`src/rtl/tag_check_unit.sv`:
```
// tag_check_unit: two-stage tag check sitting behind the per-byte tag RAM.
// Stage 1 captures the load request. Stage 2 merges the lane tags returned by
// the tag RAM and checks the merged tag against the clearance register.
// Violations feed a trap request/ack FSM and a saturating violation counter.
// Optional macro TAG_CHECK_STRICT_EN: load_select 3 reports as a violation
// (trap_tag 6'h3F) instead of being silently dropped.

// Per-lane gate: an unused lane contributes zero, even if its tag is X.
module tag_check_lane (
  input  logic       en_i,
  input  logic [5:0] tag_i,
  output logic [5:0] tag_o
);
  assign tag_o = en_i ? tag_i : 6'h00;
endmodule

module tag_check_unit #(
  parameter int         COUNT_W   = 8,
  parameter logic [5:0] CLEAR_RST = 6'h3F
) (
  input  logic               clk,
  input  logic               rst,
  input  logic               req_valid,
  input  logic [1:0]         req_load_select,
  input  logic [9:0]         req_addr,
  input  logic [5:0]         tag_in_1,
  input  logic [5:0]         tag_in_2,
  input  logic [5:0]         tag_in_3,
  input  logic [5:0]         tag_in_4,
  input  logic               cfg_we,
  input  logic [5:0]         cfg_clearance,
  output logic               out_valid,
  output logic [5:0]         out_tag,
  output logic               out_violation,
  output logic               trap_req,
  output logic [9:0]         trap_addr,
  output logic [5:0]         trap_tag,
  output logic               trap_overflow,
  input  logic               trap_ack,
  output logic [COUNT_W-1:0] viol_count
);
  localparam int NUM_LANES = 4;
  localparam int TAG_W     = 6;

  typedef enum logic {IDLE = 1'b0, TRAP = 1'b1} state_t;

`ifdef TAG_CHECK_STRICT_EN
  localparam logic STRICT = 1'b1;
`else
  localparam logic STRICT = 1'b0;
`endif

  // Stage-1 request capture
  logic       s1_vld_q, s1_vld_d;
  logic [1:0] s1_sel_q, s1_sel_d;
  logic [9:0] s1_addr_q, s1_addr_d;

  // Configuration and result/trap state
  logic [TAG_W-1:0]   clr_q, clr_d;
  logic               ov_q, ov_d;
  logic [TAG_W-1:0]   otag_q, otag_d;
  logic               oviol_q, oviol_d;
  state_t             state_q, state_d;
  logic               treq_q, treq_d;
  logic [9:0]         taddr_q, taddr_d;
  logic [TAG_W-1:0]   ttag_q, ttag_d;
  logic               tovf_q, tovf_d;
  logic [COUNT_W-1:0] cnt_q, cnt_d;

  // Stage-2 datapath
  logic [NUM_LANES-1:0]            lane_en;
  logic [NUM_LANES-1:0][TAG_W-1:0] lane_tag, lane_gated;
  logic [TAG_W-1:0]                merged;
  logic                            legal, res_vld, viol;
  logic [TAG_W-1:0]                res_tag, hit_bits;

  assign lane_tag = {tag_in_4, tag_in_3, tag_in_2, tag_in_1};

  // Lane enables from the captured load size; illegal size enables nothing
  always_comb begin
    lane_en = '0;
    case (s1_sel_q)
      2'd0:    lane_en = 4'b0001;
      2'd1:    lane_en = 4'b0011;
      2'd2:    lane_en = 4'b1111;
      default: lane_en = 4'b0000;
    endcase
  end

  for (genvar g = 0; g < NUM_LANES; g++) begin : g_lane
    tag_check_lane u_lane (
      .en_i  (lane_en[g]),
      .tag_i (lane_tag[g]),
      .tag_o (lane_gated[g])
    );
  end

  // OR-merge the gated lanes into one load tag
  always_comb begin
    merged = '0;
    for (int i = 0; i < NUM_LANES; i++) merged = merged | lane_gated[i];
  end

  // Result qualification and violation detection using the current clearance
  always_comb begin
    legal    = (s1_sel_q != 2'd3);
    res_vld  = s1_vld_q && (legal || STRICT);
    res_tag  = legal ? merged : '0;
    hit_bits = legal ? (merged & ~clr_q) : {TAG_W{1'b1}};
    viol     = res_vld && (hit_bits != '0);
  end

  // Next-state for pipeline, counter and trap FSM
  always_comb begin
    s1_vld_d  = req_valid;
    s1_sel_d  = req_valid ? req_load_select : s1_sel_q;
    s1_addr_d = req_valid ? req_addr : s1_addr_q;
    clr_d     = cfg_we ? cfg_clearance : clr_q;
    ov_d      = res_vld;
    otag_d    = res_vld ? res_tag : '0;
    oviol_d   = viol;
    cnt_d     = (viol && cnt_q != {COUNT_W{1'b1}}) ? cnt_q + COUNT_W'(1) : cnt_q;
    state_d   = state_q;
    treq_d    = treq_q;
    taddr_d   = taddr_q;
    ttag_d    = ttag_q;
    tovf_d    = tovf_q;
    case (state_q)
      IDLE: begin
        if (viol) begin
          treq_d  = 1'b1;
          taddr_d = s1_addr_q;
          ttag_d  = hit_bits;
          state_d = TRAP;
        end
      end
      TRAP: begin
        if (trap_ack && viol) begin
          taddr_d = s1_addr_q;
          ttag_d  = hit_bits;
          tovf_d  = 1'b0;
        end else if (trap_ack) begin
          treq_d  = 1'b0;
          tovf_d  = 1'b0;
          state_d = IDLE;
        end else if (viol) begin
          tovf_d  = 1'b1;
        end
      end
      default: state_d = IDLE;
    endcase
  end

  // State registers with synchronous reset
  always_ff @(posedge clk) begin
    if (rst) begin
      s1_vld_q  <= 1'b0;
      s1_sel_q  <= 2'd0;
      s1_addr_q <= '0;
      clr_q     <= CLEAR_RST;
      ov_q      <= 1'b0;
      otag_q    <= '0;
      oviol_q   <= 1'b0;
      state_q   <= IDLE;
      treq_q    <= 1'b0;
      taddr_q   <= '0;
      ttag_q    <= '0;
      tovf_q    <= 1'b0;
      cnt_q     <= '0;
    end else begin
      s1_vld_q  <= s1_vld_d;
      s1_sel_q  <= s1_sel_d;
      s1_addr_q <= s1_addr_d;
      clr_q     <= clr_d;
      ov_q      <= ov_d;
      otag_q    <= otag_d;
      oviol_q   <= oviol_d;
      state_q   <= state_d;
      treq_q    <= treq_d;
      taddr_q   <= taddr_d;
      ttag_q    <= ttag_d;
      tovf_q    <= tovf_d;
      cnt_q     <= cnt_d;
    end
  end

  assign out_valid     = ov_q;
  assign out_tag       = otag_q;
  assign out_violation = oviol_q;
  assign trap_req      = treq_q;
  assign trap_addr     = taddr_q;
  assign trap_tag      = ttag_q;
  assign trap_overflow = tovf_q;
  assign viol_count    = cnt_q;

endmodule

```
`config.mk`:
```
export PLATFORM = asap7
export DESIGN_NAME = tag_check_unit
export DESIGN_NICKNAME = d
export VERILOG_FILES = /design/src/rtl/tag_check_unit.sv
export SDC_FILE = /design/constraint.sdc
export NUM_CORES = 1
export LEC_CHECK = 0
export BUFFER_PORTS_ARGS = -buffer_cell BUFx4_ASAP7_75t_R
export CORE_MARGIN = 2
export CORE_UTILIZATION = 54
export CORNER = TC
export CTS_BUF_LIST = BUFx4_ASAP7_75t_R BUFx8_ASAP7_75t_R
export CTS_CLUSTER_SIZE = 25
export DETAILED_ROUTE_END_ITERATION = 7
export PLACE_DENSITY = 0.94
export SETUP_SLACK_MARGIN = 10.0
export SLEW_MARGIN = 25
export SYNTH_ARGS = -nofsm -noshare
export SYNTH_HDL_FRONTEND = slang
export SYNTH_HIERARCHICAL = 1
export SYNTH_MINIMUM_KEEP_SIZE = 0
export SYNTH_SLANG_ARGS = --single-unit
```
`constraint.sdc`:
```
# times in ps, capacitances in fF
create_clock -name clk -period 430 [get_ports clk]
set_input_delay 86 -clock clk [delete_from_list [all_inputs] [get_ports clk]]
set_output_delay 86 -clock clk [all_outputs]
set_load 2 [all_outputs]
```
`asap7_excerpts/config.mk`:
```
# From asap7/config.mk (excerpt)
# A value set with ?= is a default, which the design's own settings replace.
export DONT_USE_CELLS          = *x1p*_ASAP7* *xp*_ASAP7*
export DONT_USE_CELLS          += SDF* ICG*
export PLACE_DENSITY ?= 0.60
export MIN_ROUTING_LAYER       ?= M2
export MIN_CLK_ROUTING_LAYER   ?= M4
export MAX_ROUTING_LAYER       ?= M7
```
`asap7_excerpts/tech.lef`:
```
# From asap7/lef/asap7_tech_1x_201209.lef (excerpt)
LAYER M2
  TYPE ROUTING ;
  DIRECTION HORIZONTAL ;
  WIDTH 0.018 ;
  PITCH 0.045 0.036 ;
END M2
LAYER M3
  TYPE ROUTING ;
  DIRECTION VERTICAL ;
  PITCH 0.036 ;
  WIDTH 0.018 ;
END M3
LAYER M4
  TYPE ROUTING ;
  DIRECTION HORIZONTAL ;
  PITCH 0.048 ;
  WIDTH 0.024 ;
END M4
LAYER M5
  TYPE ROUTING ;
  DIRECTION VERTICAL ;
  PITCH 0.048 ;
  WIDTH 0.024 ;
END M5
LAYER M6
  TYPE ROUTING ;
  DIRECTION HORIZONTAL ;
  PITCH 0.064 ;
  WIDTH 0.032 ;
END M6
LAYER M7
  TYPE ROUTING ;
  DIRECTION VERTICAL ;
  PITCH 0.064 ;
  WIDTH 0.032 ;
  TYPE ROUTING ;
  DIRECTION VERTICAL ;
END M7
# From asap7/lef/asap7sc7p5t_28_R_1x_220121a.lef (excerpt)
SITE asap7sc7p5t
  CLASS CORE ;
  SIZE 0.054 BY 0.270 ;
END asap7sc7p5t
```
`asap7_excerpts/setRC.tcl`:
```
# From asap7/setRC.tcl (excerpt)
# kohm/um and fF/um, for estimates until the routed wires are extracted.
set_layer_rc -layer M2 -resistance 4.62311E-02 -capacitance 1.84542E-01
set_layer_rc -layer M3 -resistance 3.63251E-02 -capacitance 1.53955E-01
set_layer_rc -layer M4 -resistance 2.03083E-02 -capacitance 1.89434E-01
set_layer_rc -layer M5 -resistance 1.93005E-02 -capacitance 1.71593E-01
set_layer_rc -layer M6 -resistance 1.18619E-02 -capacitance 1.76146E-01
set_layer_rc -layer M7 -resistance 1.25311E-02 -capacitance 1.47030E-01
set_wire_rc -signal -resistance 3.23151E-02 -capacitance 1.73323E-01
set_wire_rc -clock -resistance 5.13971E-02 -capacitance 1.44549E-01
```
`asap7_excerpts/cells.lib`:
```
/* An excerpt, not the whole library; the values are those that the flow read. Cells: for some kinds
   of gate, the type with the most total area after synthesis of run 1. It also covers part of the
   worst setup path after layout of run 1. Delay tables are given for some arcs of that path, cut to
   the rows and columns near its slews and loads. Where several tables fit an arc's edges, the
   slowest sets its delay; tables that set no delay on this path are left out. Further tables are
   examples, with their first few index points only. All files have the units and conditions of the
   first. Other cells, attributes and tables are omitted. */
/* asap7/lib/NLDM/asap7sc7p5t_AO_RVT_TT_nldm_211120.lib.gz */
library (asap7sc7p5t_AO_RVT_TT_nldm_211120) {
  delay_model : table_lookup;
  capacitive_load_unit (1,ff);
  leakage_power_unit : "1pW";
  time_unit : "1ps";
  voltage_unit : "1V";
  nom_temperature : 25;
  nom_voltage : 0.7;
  operating_conditions (PVT_0P7V_25C) {
    process : 1;
    temperature : 25;
    voltage : 0.7;
  }
  lu_table_template (delay_template_7x7_x1) {
    variable_1 : input_net_transition;
    variable_2 : total_output_net_capacitance;
  }
  cell (AO222x2_ASAP7_75t_R) {
    area : 0.17496;
    pin (Y) {
      direction : output;
      function : "(A1 * A2) + (B1 * B2) + (C1 * C2)";
      max_capacitance : 92.16;
      timing () {
        related_pin : "B1";
        timing_sense : positive_unate;
        timing_type : combinational;
        when : "(A1 * !A2 * B2 * C1 * !C2)";
        cell_fall (delay_template_7x7_x1) {
          index_1 ("20, 40");
          index_2 ("1.44, 2.88, 5.76");
          values ( \
            "44.9632, 49.3384, 56.308", \
            "49.877, 54.267, 61.2028" \
          );
        }
      }
    }
    pin (A1) {
      direction : input;
      capacitance : 0.547959;
    }
    pin (A2) {
      direction : input;
      capacitance : 0.514666;
    }
    pin (B1) {
      direction : input;
      capacitance : 0.544398;
    }
    pin (B2) {
      direction : input;
      capacitance : 0.499046;
    }
    pin (C1) {
      direction : input;
      capacitance : 0.589144;
    }
    pin (C2) {
      direction : input;
      capacitance : 0.545787;
    }
  }
}
/* asap7/lib/NLDM/asap7sc7p5t_OA_RVT_TT_nldm_211120.lib.gz */
library (asap7sc7p5t_OA_RVT_TT_nldm_211120) {
  lu_table_template (delay_template_7x7_x1) {
    variable_1 : input_net_transition;
    variable_2 : total_output_net_capacitance;
  }
  power_lut_template (power_template_7x7_x1) {
    variable_1 : input_transition_time;
    variable_2 : total_output_net_capacitance;
  }
  cell (OA211x2_ASAP7_75t_R) {
    area : 0.11664;
    leakage_power () {
      value : 158.446;
    }
    pin (Y) {
      direction : output;
      function : "(A1 * B * C) + (A2 * B * C)";
      max_capacitance : 92.16;
      internal_power () {
        related_pin : "C";
        when : "(!A1 * A2 * B)";
        rise_power (power_template_7x7_x1) {
          index_1 ("5, 10");
          index_2 ("1.44, 2.88");
          values ( \
            "0.182451, 0.188444", \
            "0.18054, 0.186668" \
          );
        }
      }
    }
    pin (A1) {
      direction : input;
      capacitance : 0.488092;
    }
    pin (A2) {
      direction : input;
      capacitance : 0.516908;
    }
    pin (B) {
      direction : input;
      capacitance : 0.393812;
    }
    pin (C) {
      direction : input;
      capacitance : 0.404454;
    }
  }
  cell (OA31x2_ASAP7_75t_R) {
    area : 0.2187;
    pin (Y) {
      direction : output;
      function : "(A1 * B1) + (A2 * B1) + (A3 * B1)";
      max_capacitance : 92.16;
      timing () {
        related_pin : "A3";
        timing_sense : positive_unate;
        timing_type : combinational;
        cell_fall (delay_template_7x7_x1) {
          index_1 ("10, 20, 40");
          index_2 ("23.04, 46.08");
          values ( \
            "63.5191, 101.043", \
            "66.3604, 103.889", \
            "71.7143, 109.238" \
          );
        }
      }
    }
    pin (A1) {
      direction : input;
      capacitance : 0.881756;
    }
    pin (A2) {
      direction : input;
      capacitance : 0.886317;
    }
    pin (A3) {
      direction : input;
      capacitance : 1.06364;
    }
    pin (B1) {
      direction : input;
      capacitance : 0.5018;
    }
  }
}
/* asap7/lib/NLDM/asap7sc7p5t_SEQ_RVT_TT_nldm_220123.lib */
library (asap7sc7p5t_SEQ_RVT_TT_nldm_220123) {
  lu_table_template (delay_template_7x7) {
    variable_1 : input_net_transition;
    variable_2 : total_output_net_capacitance;
  }
  power_lut_template (passive_power_template_7x1) {
    variable_1 : input_transition_time;
  }
  cell (DFFHQNx1_ASAP7_75t_R) {
    area : 0.2916;
    leakage_power () {
      value : 229.737;
    }
    pin (QN) {
      direction : output;
      function : "IQN";
      max_capacitance : 46.08;
      timing () {
        related_pin : "CLK";
        timing_sense : non_unate;
        timing_type : rising_edge;
        cell_fall (delay_template_7x7) {
          index_1 ("10, 20, 40");
          index_2 ("2.88, 5.76");
          values ( \
            "60.6831, 73.1098", \
            "63.9543, 76.3841", \
            "69.5821, 82.014" \
          );
        }
      }
    }
    pin (CLK) {
      direction : input;
      capacitance : 0.474736;
      internal_power () {
        when : "(!D * !QN)";
        fall_power (passive_power_template_7x1) {
          index_1 ("5, 10");
          values ( \
            "0.573837, 0.570405" \
          );
        }
      }
    }
    pin (D) {
      direction : input;
      capacitance : 0.558822;
    }
    ff (IQN,IQNN) {
      clocked_on : "CLK";
      next_state : "!D";
    }
  }
}
/* asap7/lib/NLDM/asap7sc7p5t_SIMPLE_RVT_TT_nldm_211120.lib.gz */
library (asap7sc7p5t_SIMPLE_RVT_TT_nldm_211120) {
  lu_table_template (delay_template_7x7_x1) {
    variable_1 : input_net_transition;
    variable_2 : total_output_net_capacitance;
  }
  cell (AND2x2_ASAP7_75t_R) {
    area : 0.08748;
    leakage_power () {
      value : 149.786;
    }
    pin (Y) {
      direction : output;
      function : "(A * B)";
      max_capacitance : 92.16;
      timing () {
        related_pin : "A";
        timing_sense : positive_unate;
        timing_type : combinational;
        cell_fall (delay_template_7x7_x1) {
          index_1 ("20, 40, 80");
          index_2 ("1.44, 2.88");
          values ( \
            "25.4196, 28.5315", \
            "32.0602, 35.2617", \
            "42.0096, 45.4473" \
          );
        }
      }
    }
    pin (A) {
      direction : input;
      capacitance : 0.483326;
    }
    pin (B) {
      direction : input;
      capacitance : 0.526322;
    }
  }
  cell (NAND2x1_ASAP7_75t_R) {
    area : 0.08748;
    pin (Y) {
      direction : output;
      function : "(!A) + (!B)";
      max_capacitance : 46.08;
      timing () {
        related_pin : "B";
        timing_sense : negative_unate;
        timing_type : combinational;
        cell_rise (delay_template_7x7_x1) {
          index_1 ("80, 160, 320");
          index_2 ("0.72, 1.44, 2.88");
          values ( \
            "24.1527, 30.6965, 40.686", \
            "33.4962, 42.2914, 56.0224", \
            "47.5216, 58.9688, 78.0247" \
          );
        }
      }
    }
    pin (A) {
      direction : input;
      capacitance : 0.990183;
    }
    pin (B) {
      direction : input;
      capacitance : 0.990331;
    }
  }
  cell (NOR2x1_ASAP7_75t_R) {
    area : 0.08748;
    pin (Y) {
      direction : output;
      function : "(!A * !B)";
      max_capacitance : 46.08;
      timing () {
        related_pin : "B";
        timing_sense : negative_unate;
        timing_type : combinational;
        cell_rise (delay_template_7x7_x1) {
          index_1 ("40, 80, 160");
          index_2 ("2.88, 5.76");
          values ( \
            "27.8606, 39.4473", \
            "36.3008, 51.8688", \
            "47.4124, 68.0857" \
          );
        }
      }
    }
    pin (A) {
      direction : input;
      capacitance : 1.00136;
    }
    pin (B) {
      direction : input;
      capacitance : 1.01718;
    }
  }
  cell (OR4x1_ASAP7_75t_R) {
    area : 0.10206;
    pin (Y) {
      direction : output;
      function : "(A) + (B) + (C) + (D)";
      max_capacitance : 46.08;
      timing () {
        related_pin : "A";
        timing_sense : positive_unate;
        timing_type : combinational;
        cell_fall (delay_template_7x7_x1) {
          index_1 ("5, 10, 20");
          index_2 ("0.72, 1.44, 2.88");
          values ( \
            "31.7586, 35.8419, 42.4204", \
            "32.5444, 36.6141, 43.2247", \
            "34.8746, 38.9533, 45.5377" \
          );
        }
      }
    }
    pin (A) {
      direction : input;
      capacitance : 0.596175;
    }
    pin (B) {
      direction : input;
      capacitance : 0.551855;
    }
    pin (C) {
      direction : input;
      capacitance : 0.547777;
    }
    pin (D) {
      direction : input;
      capacitance : 0.567232;
    }
  }
}
```
The excerpt's cells in the synthesized netlist of run 1

Cells by type:

| library cell     | number | total area (um2) |
|---|---|---|
| DFFHQNx1         | 54     | 15.746 |
| OA211x2          | 25     | 2.916 |
| AND2x2           | 29     | 2.537 |
| NAND2x1          | 28     | 2.449 |
| NOR2x1           | 10     | 0.875 |
| OR4x1            | 6      | 0.612 |
| OA31x2           | 2      | 0.437 |
| AO222x2          | 1      | 0.175 |
| other types (20) | 122    | 9.739 |
| all cells        | 277    | 35.488 |

Slew, load and delay along the final worst setup path of run 1

Extracted parasitics: loads include the wires, and delays are computed at the effective capacitance, not at the whole load.

Path kind: reg-to-reg
Clock arrival at the launching flip-flop: 56.9 ps

Arc by arc:

| library cell | timing arc | transitions  | input wire delay (ps) | input transition (ps) | load (fF) | cell delay (ps) | arrival at the output (ps) |
|---|---|---|---|---|---|---|---|
| DFFHQNx1     | CLK to QN  | rise to fall | 0.0                   | 26.7                  | 3.78      | 69.6            | 126.5 |
| NOR2x1       | B to Y     | fall to rise | 0.3                   | 41.9                  | 4.18      | 33.5            | 160.2 |
| INVx1        | A to Y     | rise to fall | 0.3                   | 46.3                  | 3.75      | 29.0            | 189.5 |
| AND2x2       | A to Y     | fall to fall | 0.6                   | 36.1                  | 0.66      | 29.0            | 219.1 |
| OR4x1        | A to Y     | fall to fall | 0.0                   | 8.1                   | 2.05      | 39.0            | 258.1 |
| AO222x2      | B1 to Y    | fall to fall | 0.2                   | 23.9                  | 4.67      | 54.5            | 312.8 |
| OA31x2       | A3 to Y    | fall to fall | 0.3                   | 28.3                  | 26.83     | 72.2            | 385.3 |
| NAND2x1      | B to Y     | fall to rise | 6.3                   | 105.7                 | 0.59      | 25.8            | 417.4 |
| OA211x2      | B to Y     | rise to rise | 0.0                   | 27.4                  | 0.65      | 30.0            | 447.5 |

Arrival time: 447.6 ps
Required time: 476.0 ps
Slack: 28.4 ps

==> key figures, run 1 <==
Synth
  • Post-synthesis xor/xnor area fraction: less than 1%
  • Seq/Total Area, Yosys: between 40% and 50%
  • Synth Net Count: 324
  • Yosys reg bits: 54
  • Post-synthesis compound-gate area fraction: 18.28%
  • Simple-Gate Fraction of Synth Area: 28.68%
  • Share of the synthesized area in the top cell type: roughly 44%
  • Number of distinct library cells after synthesis: 28
  • Post-Syn Area: ~35 sq um
  • Yosys Warn Count: 36
  • Synth Area per Inst: approximately 0.13 sq um
  • Cells after Synth: ~280
  • Post-synthesis adder-cell area fraction: 0%
  • Cell taking the most area after synthesis: DFFHQNx1
  • Largest cells by area after synthesis: DFFHQNx1, OA211x2, AND2x2
  • Largest family of logic cells by synthesized area: simple AND/OR/NAND/NOR gates

CTS
  • Clock Tree Root: BUFx4
  • Post-CTS Setup Bufs: 0
  • CTS max path bufs: 2
  • CTS sink count: 54
  • Clock-pin slew on the worst setup and hold paths: around 27 ps
  • CTS Hold Bufs: 0
  • CTS Buf Count: 5
  • Clock latency at the later pin of the worst-skew pair: ~58 ps
  • CTS tree: done
  • Htree depth: 2
  • Cts repair resizes: 0

Floorplanning
  • Die Area: approximately 150 sq um
  • Site row count: 29
  • Starting density of the core: 56.33%
  • Die H: ~12 um
  • Die Width: between 10 and 15 um
  • IO Count: 81
  • Core ar.: 63.00 sq um

Drt
  • Vias/cell: about 6.3
  • Final wirelength: ~750 um
  • TritonRoute pass-1 iters: 2
  • Via count: 2603
  • Antenna Nets Post-Route: 0
  • Drt initial violations: 79
  • DRC Markers: 0
  • Routed wire per std cell: between 1.5 and 2 um

Place
  • GPL Wtd Cong: between 0.5 and 0.6
  • Port Buffers: 80
  • Placed cells: 404
  • Post-DP HPWL: 621.8 um

Timing
  • Finish-stage setup viols: 0
  • Tightest Pin Transition: 187.7 ps
  • Relative slew slack: between 40% and 50%
  • Setup_tns: 0 ps
  • Hold Vio Cnt, Final: 0
  • RSZ-0062 raised after global routing: false
  • Crit path time final: 401.6 ps
  • Max-slew violations: 0
  • Period utilization: between 90% and 100%
  • Clock skew: between 3 and 4 ps
  • FMAX: 2490 MHz

Layout
  • Antenna cells: 0
  • Non-Filler Instances: around 400
  • Share of layout cells above drive strength 1: between 40% and 50%
  • Area added between synthesis and finish: 27.48%
  • Final net count: 400

Min path
  • Hold Crit Start: req_valid
  • Worst min-delay path class: in -> reg

Critical path
  • Crit path capture type: register
  • Worst-path fanout max: 31
  • Worst Setup SP: s1_sel_q[1]$_SDFFE_PP0P_
  • Register-to-register setup slack: 28 ps
  • WP data arrival: 448 ps
  • FF-to-FF Start: s1_sel_q[1]$_SDFFE_PP0P_
  • WP data required: approximately 480 ps
  • Worst Setup Start Kind: register
  • CP Class: reg -> reg

Global route
  • Vias in the first global route: approximately 2600
  • First-pass GRT wire length: about 1.2 mm
  • Pin count of the biggest net entering global routing: 32
  • GRT Total Usage: roughly 6.2%
  • GRT overflow: 0

Run
  • Number of max-cap violations: 0

Run status
  • Status: completed

Power and ir drop
  • Max VDD drop: roughly 1.9 mV
  • LEAKAGE: around 44 nW
  • Power Density: around 6500 nW/um^2
-- cells by family (layout without fill, tap and decap cells) --
logic type | Yosys count | in the layout
compound gates | 57 | 57
flops | 54 | 54
simple gates | 110 | 110
buf+inv | 55 | 132
xor+xnor | 1 | 1
-- worst max-delay path: stages (launching register included) --
cell	delay, ps
DFFHQNx1	70
NOR2x1	33
INVx1	29
AND2x2	29
OR4x1	39
AO222x2	54
OA31x2	72
NAND2x1	26
OA211x2	30
-- worst paths after layout --
check | end | depth (start not counted)
worst max-delay path | trap_addr[5]$_SDFFE_PP0P_ | 8
worst min-delay path | s1_vld_q$_SDFF_PP0_ | 2
worst max register to register | trap_addr[5]$_SDFFE_PP0P_ | 8
worst min register to register | trap_req$_SDFFE_PP0P_ | 1
-- Yosys cell counts --
master / number
OR5x1: 1
AO32x1: 1
AO222x2: 1
BUFx6f: 2
AND4x1: 1
OR4x1: 6
NOR3x2: 1
NOR2x1: 10
OA31x2: 2
NOR3x1: 1
AO21x1: 11
NAND2x1: 28
AND5x1: 2
AOI211x1: 1
BUFx2: 9
AND3x1: 15
OR4x2: 3
OAI21x1: 3
DFFHQNx1: 54
OR3x1: 6
AND2x2: 29
OA211x2: 25
OR2x2: 7
OA21x2: 12
BUFx3: 1
AO22x1: 1
XOR2x2: 1
INVx1: 43
-- final cells by class --
cell class                 count  area (sq um)
fill                         319         17.76
multi-input combinational    168         16.83
sequential                    54         15.75
timing repair buffer          81         8.311
inverter                      43         1.881
tap                           58         1.691
clock buffer                   7        0.7144
clock inverter                 1       0.07290
-- cells in the final DEF, fill, tap and decap left out, drive strengths merged, types with 6 or more instances in the layout --
| master | count |
|---|---|
| NOR2 | 10 |
| NAND2 | 28 |
| INV | 44 |
| OR2 | 7 |
| BUF | 88 |
| OA21 | 12 |
| AND3 | 15 |
| OA211 | 25 |
| DFFHQN | 54 |
| AO21 | 11 |
| AND2 | 29 |
| OR4 | 9 |
| OR3 | 6 |
-- state kept, by name (all words and copies together) (netlist names) --
signal,count
trap_overflow,1
out_tag,6
s1_vld_q,1
trap_addr,10
out_valid,1
clr_q,6
s1_sel_q,2
out_violation,1
trap_req,1
s1_addr_q,10
trap_tag,6
viol_count,8
state_q,1
-- layer usage --
metal | global-route usage (%) | wire length [um]
M2 | 11.53 | 244
M3 | 12.31 | 349
M4 | 2.925 | 78
M5 | 3.885 | 73
M6 | 0 | 0
M7 | 0 | 0
-- through the flow --
stage | hold WS, ps | setup slack, ps | power [W] | instance area (sq um) | util (%)
floorplan | 64.41 | 78.31 | 0.0002077 | 35.49 | -
global placement | 65.68 | 38.99 | 0.0002271 | 44.45 | 70.56
detailed placement | 66.57 | 29.34 | 0.0002280 | 44.45 | 70.56
CTS | 53.33 | 31.90 | 0.0002965 | 45.24 | 71.81
global route | 52.35 | 15.54 | 0.0003031 | 45.24 | 71.81
finish | 54.50 | 28.42 | 0.0002961 | 45.24 | 71.81
-- power by group --
group / internal (W) / total (W) / switching [W] / leakage [nW]
Clock: 0.0000304 / 0.0000747 / 0.0000443 / 0.912
Sequential: 0.000157 / 0.000162 / 0.00000492 / 12.0
Combinational: 0.0000336 / 0.0000594 / 0.0000258 / 31.1
Total: 0.000221 / 0.000296 / 0.0000750 / 44.0
Note: power is estimated with default switching activity, not from simulation.
==> run 2, diff against run 1 <==
--- a/config.mk
+++ b/config.mk
@@ -7,12 +7,12 @@
 export LEC_CHECK = 0
 export BUFFER_PORTS_ARGS = -buffer_cell BUFx4_ASAP7_75t_R
 export CORE_MARGIN = 2
-export CORE_UTILIZATION = 54
+export CORE_UTILIZATION = 35
 export CORNER = TC
 export CTS_BUF_LIST = BUFx4_ASAP7_75t_R BUFx8_ASAP7_75t_R
 export CTS_CLUSTER_SIZE = 25
 export DETAILED_ROUTE_END_ITERATION = 7
-export PLACE_DENSITY = 0.94
+export PLACE_DENSITY = 0.7
 export SETUP_SLACK_MARGIN = 10.0
 export SLEW_MARGIN = 25
 export SYNTH_ARGS = -nofsm -noshare
==> run 2 against run 1 <==
Net effect:
- critical path depth stayed put
- clock skew is 0.57 ps higher
- final cell count is 3.2% higher
- critical endpoint unchanged
- largest cell class unchanged
- largest power group unchanged
==> key figures, run 2 (synthesis results as in run 1) <==
Layout
  • Register Area: roughly 16 sq um
  • Most common cell after layout, fill and taps aside: BUFx4
  • Final net count: 401
  • Antenna cells: 0
  • Share of layout cells above drive strength 1: 47.88%
  • Area added between synthesis and finish: 28.80%
  • Core Util, Final: 47.07%
  • Multi-input gate area: between 15 and 20 sq um
  • Fillers: between 400 and 500
  • Commonest cells after routing, fill and taps aside: BUFx4, DFFHQNx1, INVx1, AND2x2, NAND2x1

CTS
  • CTS sink count: between 50 and 60
  • Post-CTS Setup Bufs: 0
  • Clock latency at the later pin of the worst-skew pair: 58 ps
  • Clock Tree Root: BUFx4
  • CTS max path bufs: 2
  • CTS Buf Count: 5
  • Clock-pin slew on the worst setup and hold paths: between 20 and 30 ps
  • CTS tree: done
  • CTS Hold Bufs: 0
  • Htree depth: 2
  • Cts repair resizes: 0

Timing
  • Hold Vio Cnt, Final: 0
  • Finish-stage setup viols: 0
  • Final hold slack: 56.14 ps
  • FMAX: roughly 2600 MHz
  • Crit path time final: around 380 ps
  • Clock skew: about 4.2 ps
  • RSZ-0062 raised after global routing: false
  • Relative slew slack: 39.59%
  • Tightest Pin Transition: 193.3 ps
  • Period utilization: 88.37%
  • Setup_tns: 0 ps
  • Max-slew violations: 0

Power and ir drop
  • Max VDD drop: 1.679 mV
  • Power Density: about 6400 nW/um^2
  • LEAKAGE: between 40 and 50 nW
  • Tot Pwr: roughly 0.00029 W

Floorplanning
  • Die H: roughly 14 um
  • Die Area: between 150 and 200 sq um
  • Starting density of the core: between 30 and 40%
  • Site row count: 36
  • IO Count: between 80 and 90
  • Die Width: 14.07 um
  • Core ar.: ~100 sq um

Critical path
  • CP max stage delay: 71 ps
  • Crit path max-delay family: compound AO/OA/AOI/OAI gates
  • WP data required: ~480 ps
  • WP buf/inv: 1
  • Critical path's slowest cell: DFFHQNx1
  • Crit path capture type: register
  • Worst-path fanout max: 16
  • WP data arrival: around 430 ps
  • CP Cell Sequence: NOR2x1, INVx1, AND2x2, OR4x1, AO222x2, OA31x2, NAND2x1, OA211x2
  • Worst Setup Start Kind: register
  • CP Class: reg -> reg

Drt
  • Antenna Nets Post-Route: 0
  • Routed wire per std cell: roughly 1.9 um
  • DRC Markers: 0
  • Vias/cell: about 6
  • Final wirelength: a little under 800 um
  • Drt initial violations: 16
  • Via count: roughly 2600
  • TritonRoute pass-1 iters: 4

Run status
  • Status: completed

Global route
  • GRT overflow: 0
  • Vias in the first global route: about 2500
  • GRT Total Usage: under 10%
  • First-pass GRT wire length: between 1 and 1.5 mm
  • Pin count of the biggest net entering global routing: 37

Run
  • Number of max-cap violations: 0

Min path
  • Worst min-delay path class: in -> reg

Place
  • Post-DP HPWL: between 600 and 700 um
  • Port Buffers: 80
  • GPL Wtd Cong: about 0.53
-- run 2: changes by cell type in the layout (fill, tap and decap cells not counted) --
| cell | change |
|---|---|
| BUFx3 | +1 |
| BUFx4 | -2 |
| BUFx6f | -1 |
| BUFx8 | +1 |
| INVx3 | -1 |
| OA31x2 | +1 |
-- run 2: per-layer routing --
metal / track usage [%] / wire length, um
M7: 0 / 0
M6: 0 / 0
M5: 2.234 / 60
M4: 2.544 / 79
M3: 9.622 / 368
M2: 9.377 / 285
-- run 2: final cells by class --
cell class	count	area share, %
clock buffer	6	1.499
inverter	43	4.115
multi-input combinational	169	37.29
timing repair buffer	81	18.05
sequential	54	34.45
tap	72	4.593
-- run 2: path summary, 6_finish.rpt --
path / from / to / slack, ps / depth (start not counted)
setup reg to reg: s1_sel_q[1]$_SDFFE_PP0P_ / trap_addr[5]$_SDFFE_PP0P_ / 50 / 8
hold reg to reg: state_q$_SDFF_PP0_ / trap_req$_SDFFE_PP0P_ / 66 / 1
setup / recovery: s1_sel_q[1]$_SDFFE_PP0P_ / trap_addr[5]$_SDFFE_PP0P_ / 50 / 8
hold / removal: req_valid / s1_vld_q$_SDFF_PP0_ / 56 / 2
-- run 2: metrics by stage --
step | std cells | cell area (sq um) | worst slack, ps
3_5_place_dp | 418 | 44.80 | 27.06
3_3_place_gp | 418 | 44.80 | 33.72
4_1_cts | 424 | 45.49 | 26.56
5_1_grt | 425 | 45.71 | 32.16
6_report | 425 | 45.71 | 50.02
2_1_floorplan | 277 | 35.49 | 78.31
-- run 2: report_power, final --
part           switching (W)  internal, W   total, W  leakage, nW
clock              0.0000431    0.0000291  0.0000722        0.836
combinational      0.0000265    0.0000336  0.0000601         31.1
sequential        0.00000482     0.000157   0.000162         12.0
==> run 3, diff against run 2 <==
==> config.mk (replaced) <==
export PLATFORM = asap7
export DESIGN_NAME = tag_check_unit
export DESIGN_NICKNAME = d
export VERILOG_FILES = /design/src/rtl/tag_check_unit.sv
export SDC_FILE = /design/constraint.sdc
export NUM_CORES = 1
export LEC_CHECK = 0
export ABC_AREA = 1
export BUFFER_PORTS_ARGS = -buffer_cell BUFx4_ASAP7_75t_R
export CORE_MARGIN = 2
export CORE_UTILIZATION = 56
export CORNER = TC
export CTS_BUF_LIST = BUFx4_ASAP7_75t_R BUFx8_ASAP7_75t_R
export CTS_CLUSTER_SIZE = 25
export DETAILED_ROUTE_END_ITERATION = 7
export PLACE_DENSITY = 0.95
export SETUP_SLACK_MARGIN = 10.0
export SLEW_MARGIN = 25
export SYNTH_ARGS = -nofsm -noshare
export SYNTH_HDL_FRONTEND = slang
export SYNTH_SLANG_ARGS = --single-unit
==> run 3 against run 2 <==
Net effect:
- wire length increased by 5.0%
- largest cell class unchanged
- highest routed layer unchanged
- utilization increased by 25 points
- critical path depth increased by 1
- sequential cell count unchanged
- combinational power increased by 10%
- critical endpoint is now trap_addr[4]$_SDFFE_PP0P_
- clock skew decreased by 0.093 ps
- setup slack improved by 28 ps
- register-to-register slack improved by 28 ps
==> key figures, run 3 <==
Run status
  • Status: completed

Global route
  • GRT overflow: 0
  • GRT Total Usage: under 10%
  • Pin count of the biggest net entering global routing: 33
  • First-pass GRT wire length: 1.354 mm
  • Routing usage on M2: between 10% and 20%
  • Grt peak-use layer: M3
  • M4 usage: 3.261%
  • Grt M3 use: 12.94%
  • Vias in the first global route: around 2800

Critical path
  • WP data arrival: between 400 and 500 ps
  • Register-to-register setup slack: 78 ps
  • CP Cell Sequence: NOR2x2, INVx4, AND2x4, OAI21x1, NAND3x1, OAI21x1, BUFx3, OAI21x1, AOI21x1
  • FF-to-FF Start: s1_sel_q[0]$_SDFFE_PP0P_
  • Crit path capture type: register
  • Critical path's slowest cell: DFFHQNx1
  • Worst Setup SP: s1_sel_q[0]$_SDFFE_PP0P_
  • CP max stage delay: 97 ps
  • WP data required: approximately 490 ps
  • CP Class: reg -> reg
  • Most used cell along the critical path: OAI21x1
  • Worst Setup Start Kind: register
  • Worst-path fanout max: 9

Floorplanning
  • Die Width: ~13 um
  • Starting density of the core: between 50% and 60%
  • Die H: 12.63 um
  • Die Area: 159.6 sq um
  • Core ar.: 71.41 sq um
  • IO Count: 81
  • Site row count: 31

CTS
  • CTS Buf Count: 5
  • CTS sink count: 54
  • Htree depth: 2
  • CTS tree: done
  • Clock Tree Root: BUFx4
  • Clock latency at the later pin of the worst-skew pair: approximately 60 ps
  • Cts repair resizes: 0
  • CTS Hold Bufs: 0
  • Clock-pin slew on the worst setup and hold paths: 30 ps
  • CTS max path bufs: 2
  • Post-CTS Setup Bufs: 0

Drt
  • TritonRoute pass-1 iters: 4
  • DRC Markers: 0
  • Vias/cell: around 6.3
  • Antenna Nets Post-Route: 0
  • Final wirelength: ~830 um
  • M2 wire length: slightly below 300 um
  • M3 WL post-DR: ~400 um
  • Drt initial violations: between 50 and 60
  • M4 WL post-DR: roughly 89 um
  • Routed wire per std cell: 1.815 um
  • Via count: ~2900

Synth
  • Seq/Total Area, Yosys: approximately 38%
  • Cell taking the most area after synthesis: DFFHQNx1
  • Top-count cell post-synth: INVx1
  • Yosys Warn Count: 1
  • FFs w/ async S/R, synth: 0%
  • Largest cells by area after synthesis: DFFHQNx1, OAI21x1, AOI21x1
  • Top FF cell, synth: DFFHQNx1
  • Number of distinct library cells after synthesis: 23
  • Yosys reg bits: between 50 and 60
  • Post-Syn Area: between 40 and 50 sq um
  • Synth Net Count: between 300 and 400
  • Share of the synthesized area in the top cell type: between 30% and 40%
  • Cells after Synth: 321
  • Synth Area per Inst: approximately 0.13 sq um
  • Synth cell count leaders: INVx1, DFFHQNx1, OAI21x1

Place
  • Port Buffers: 80
  • Post-DP HPWL: about 690 um
  • GPL Wtd Cong: between 0.5 and 0.6
  • DP Area: 50.67 sq um

Timing
  • Hold Vio Cnt, Final: 0
  • Finish-stage setup viols: 0
  • Setup_tns: 0 ps
  • Final hold slack: about 51 ps
  • Tightest Pin Transition: around 200 ps
  • Clock skew: between 4 and 5 ps
  • Max-slew violations: 0
  • Relative slew slack: a little under two fifths
  • RSZ-0062 raised after global routing: false
  • FMAX: approximately 2800 MHz
  • Period utilization: 81.79%
  • Crit path time final: about 350 ps

Min path
  • Worst min-delay path class: in -> reg
  • Hold Crit Start: cfg_clearance[4]

Layout
  • Area added between synthesis and finish: 23.27%
  • Antenna cells: 0
  • Most common cell after layout, fill and taps aside: BUFx4
  • Share of layout cells above drive strength 1: a little over a third
  • Design area: roughly 51 sq um
  • Commonest cells after routing, fill and taps aside: BUFx4, INVx1, DFFHQNx1, OAI21x1, AOI21x1
  • Final net count: about 440

Power and ir drop
  • Max VDD drop: about 1.8 mV
  • Power Density: ~5900 nW/um^2
  • LEAKAGE: 47.33 nW

Run
  • Number of max-cap violations: 0
-- run 3: cell count changes after synthesis, moves of 19 or more --
cell	delta
OAI21x1	+40
AOI21x1	+39
NAND3x1	+24
OA211x2	-24
AND2x2	-22
INVx1	+19
-- run 3: kinds of logic after synthesis --
family	after synthesis	synth area share [%]
AO/OA/AOI/OAI	116	31.27
XOR/XNOR	7	2.690
buffers and inverters	84	10.94
flip-flops	54	37.74
AND/OR/NAND/NOR	60	17.37
-- run 3: cell type report --
cell class / count / area (sq um)
Tap cell: 62 / 1.808
Fill cell: 354 / 19.97
Inverter: 67 / 3.033
Clock inverter: 2 / 0.1604
Timing Repair Buffer: 85 / 8.661
Clock buffer: 6 / 0.6124
Multi-Input combinational cell: 183 / 21.42
Sequential cell: 54 / 15.75
-- run 3: path summary, 6_finish.rpt --
kind | endpoint | cells after the start
setup reg to reg | trap_addr[4]$_SDFFE_PP0P_ | 9
hold / removal | clr_q[4]$_SDFFE_PP1P_ | 3
setup / recovery | trap_addr[4]$_SDFFE_PP0P_ | 9
hold reg to reg | clr_q[2]$_SDFFE_PP1P_ | 1
-- run 3: power by group --
part / total (W) / switching [W] / internal (W)
logic: 0.0000664 / 0.0000358 / 0.0000306
clock network: 0.0000758 / 0.0000483 / 0.0000275
registers: 0.000160 / 0.00000491 / 0.000155
-- run 3: metrics by stage --
stage	util, %	total power, W	instances	worst slack (ps)
2_1_floorplan	-	0.0002134	321	134.4
3_3_place_gp	70.95	0.0002325	451	95.42
3_5_place_dp	70.95	0.0002334	451	86.09
4_1_cts	72.03	0.0003028	459	77.43
5_1_grt	72.03	0.0003105	459	64.95
6_report	72.03	0.0003026	459	78.30
-- run 3: per-layer routing --
metal / part of all wire [%] / up-vias
M1: - / 1173
M2: 36 / 1514
M3: 49 / 160
M4: 11 / 54
M5: 4.8 / 0
M6: 0 / 0
M7: 0 / -
-- run 3: critical path: cells and delay by family, from the launching register on --
family / cells / cell delay (ps)
flip-flops: 1 / 97
buffers and inverters: 2 / 67
AO/OA/AOI/OAI: 4 / 85
AND/OR/NAND/NOR: 3 / 94
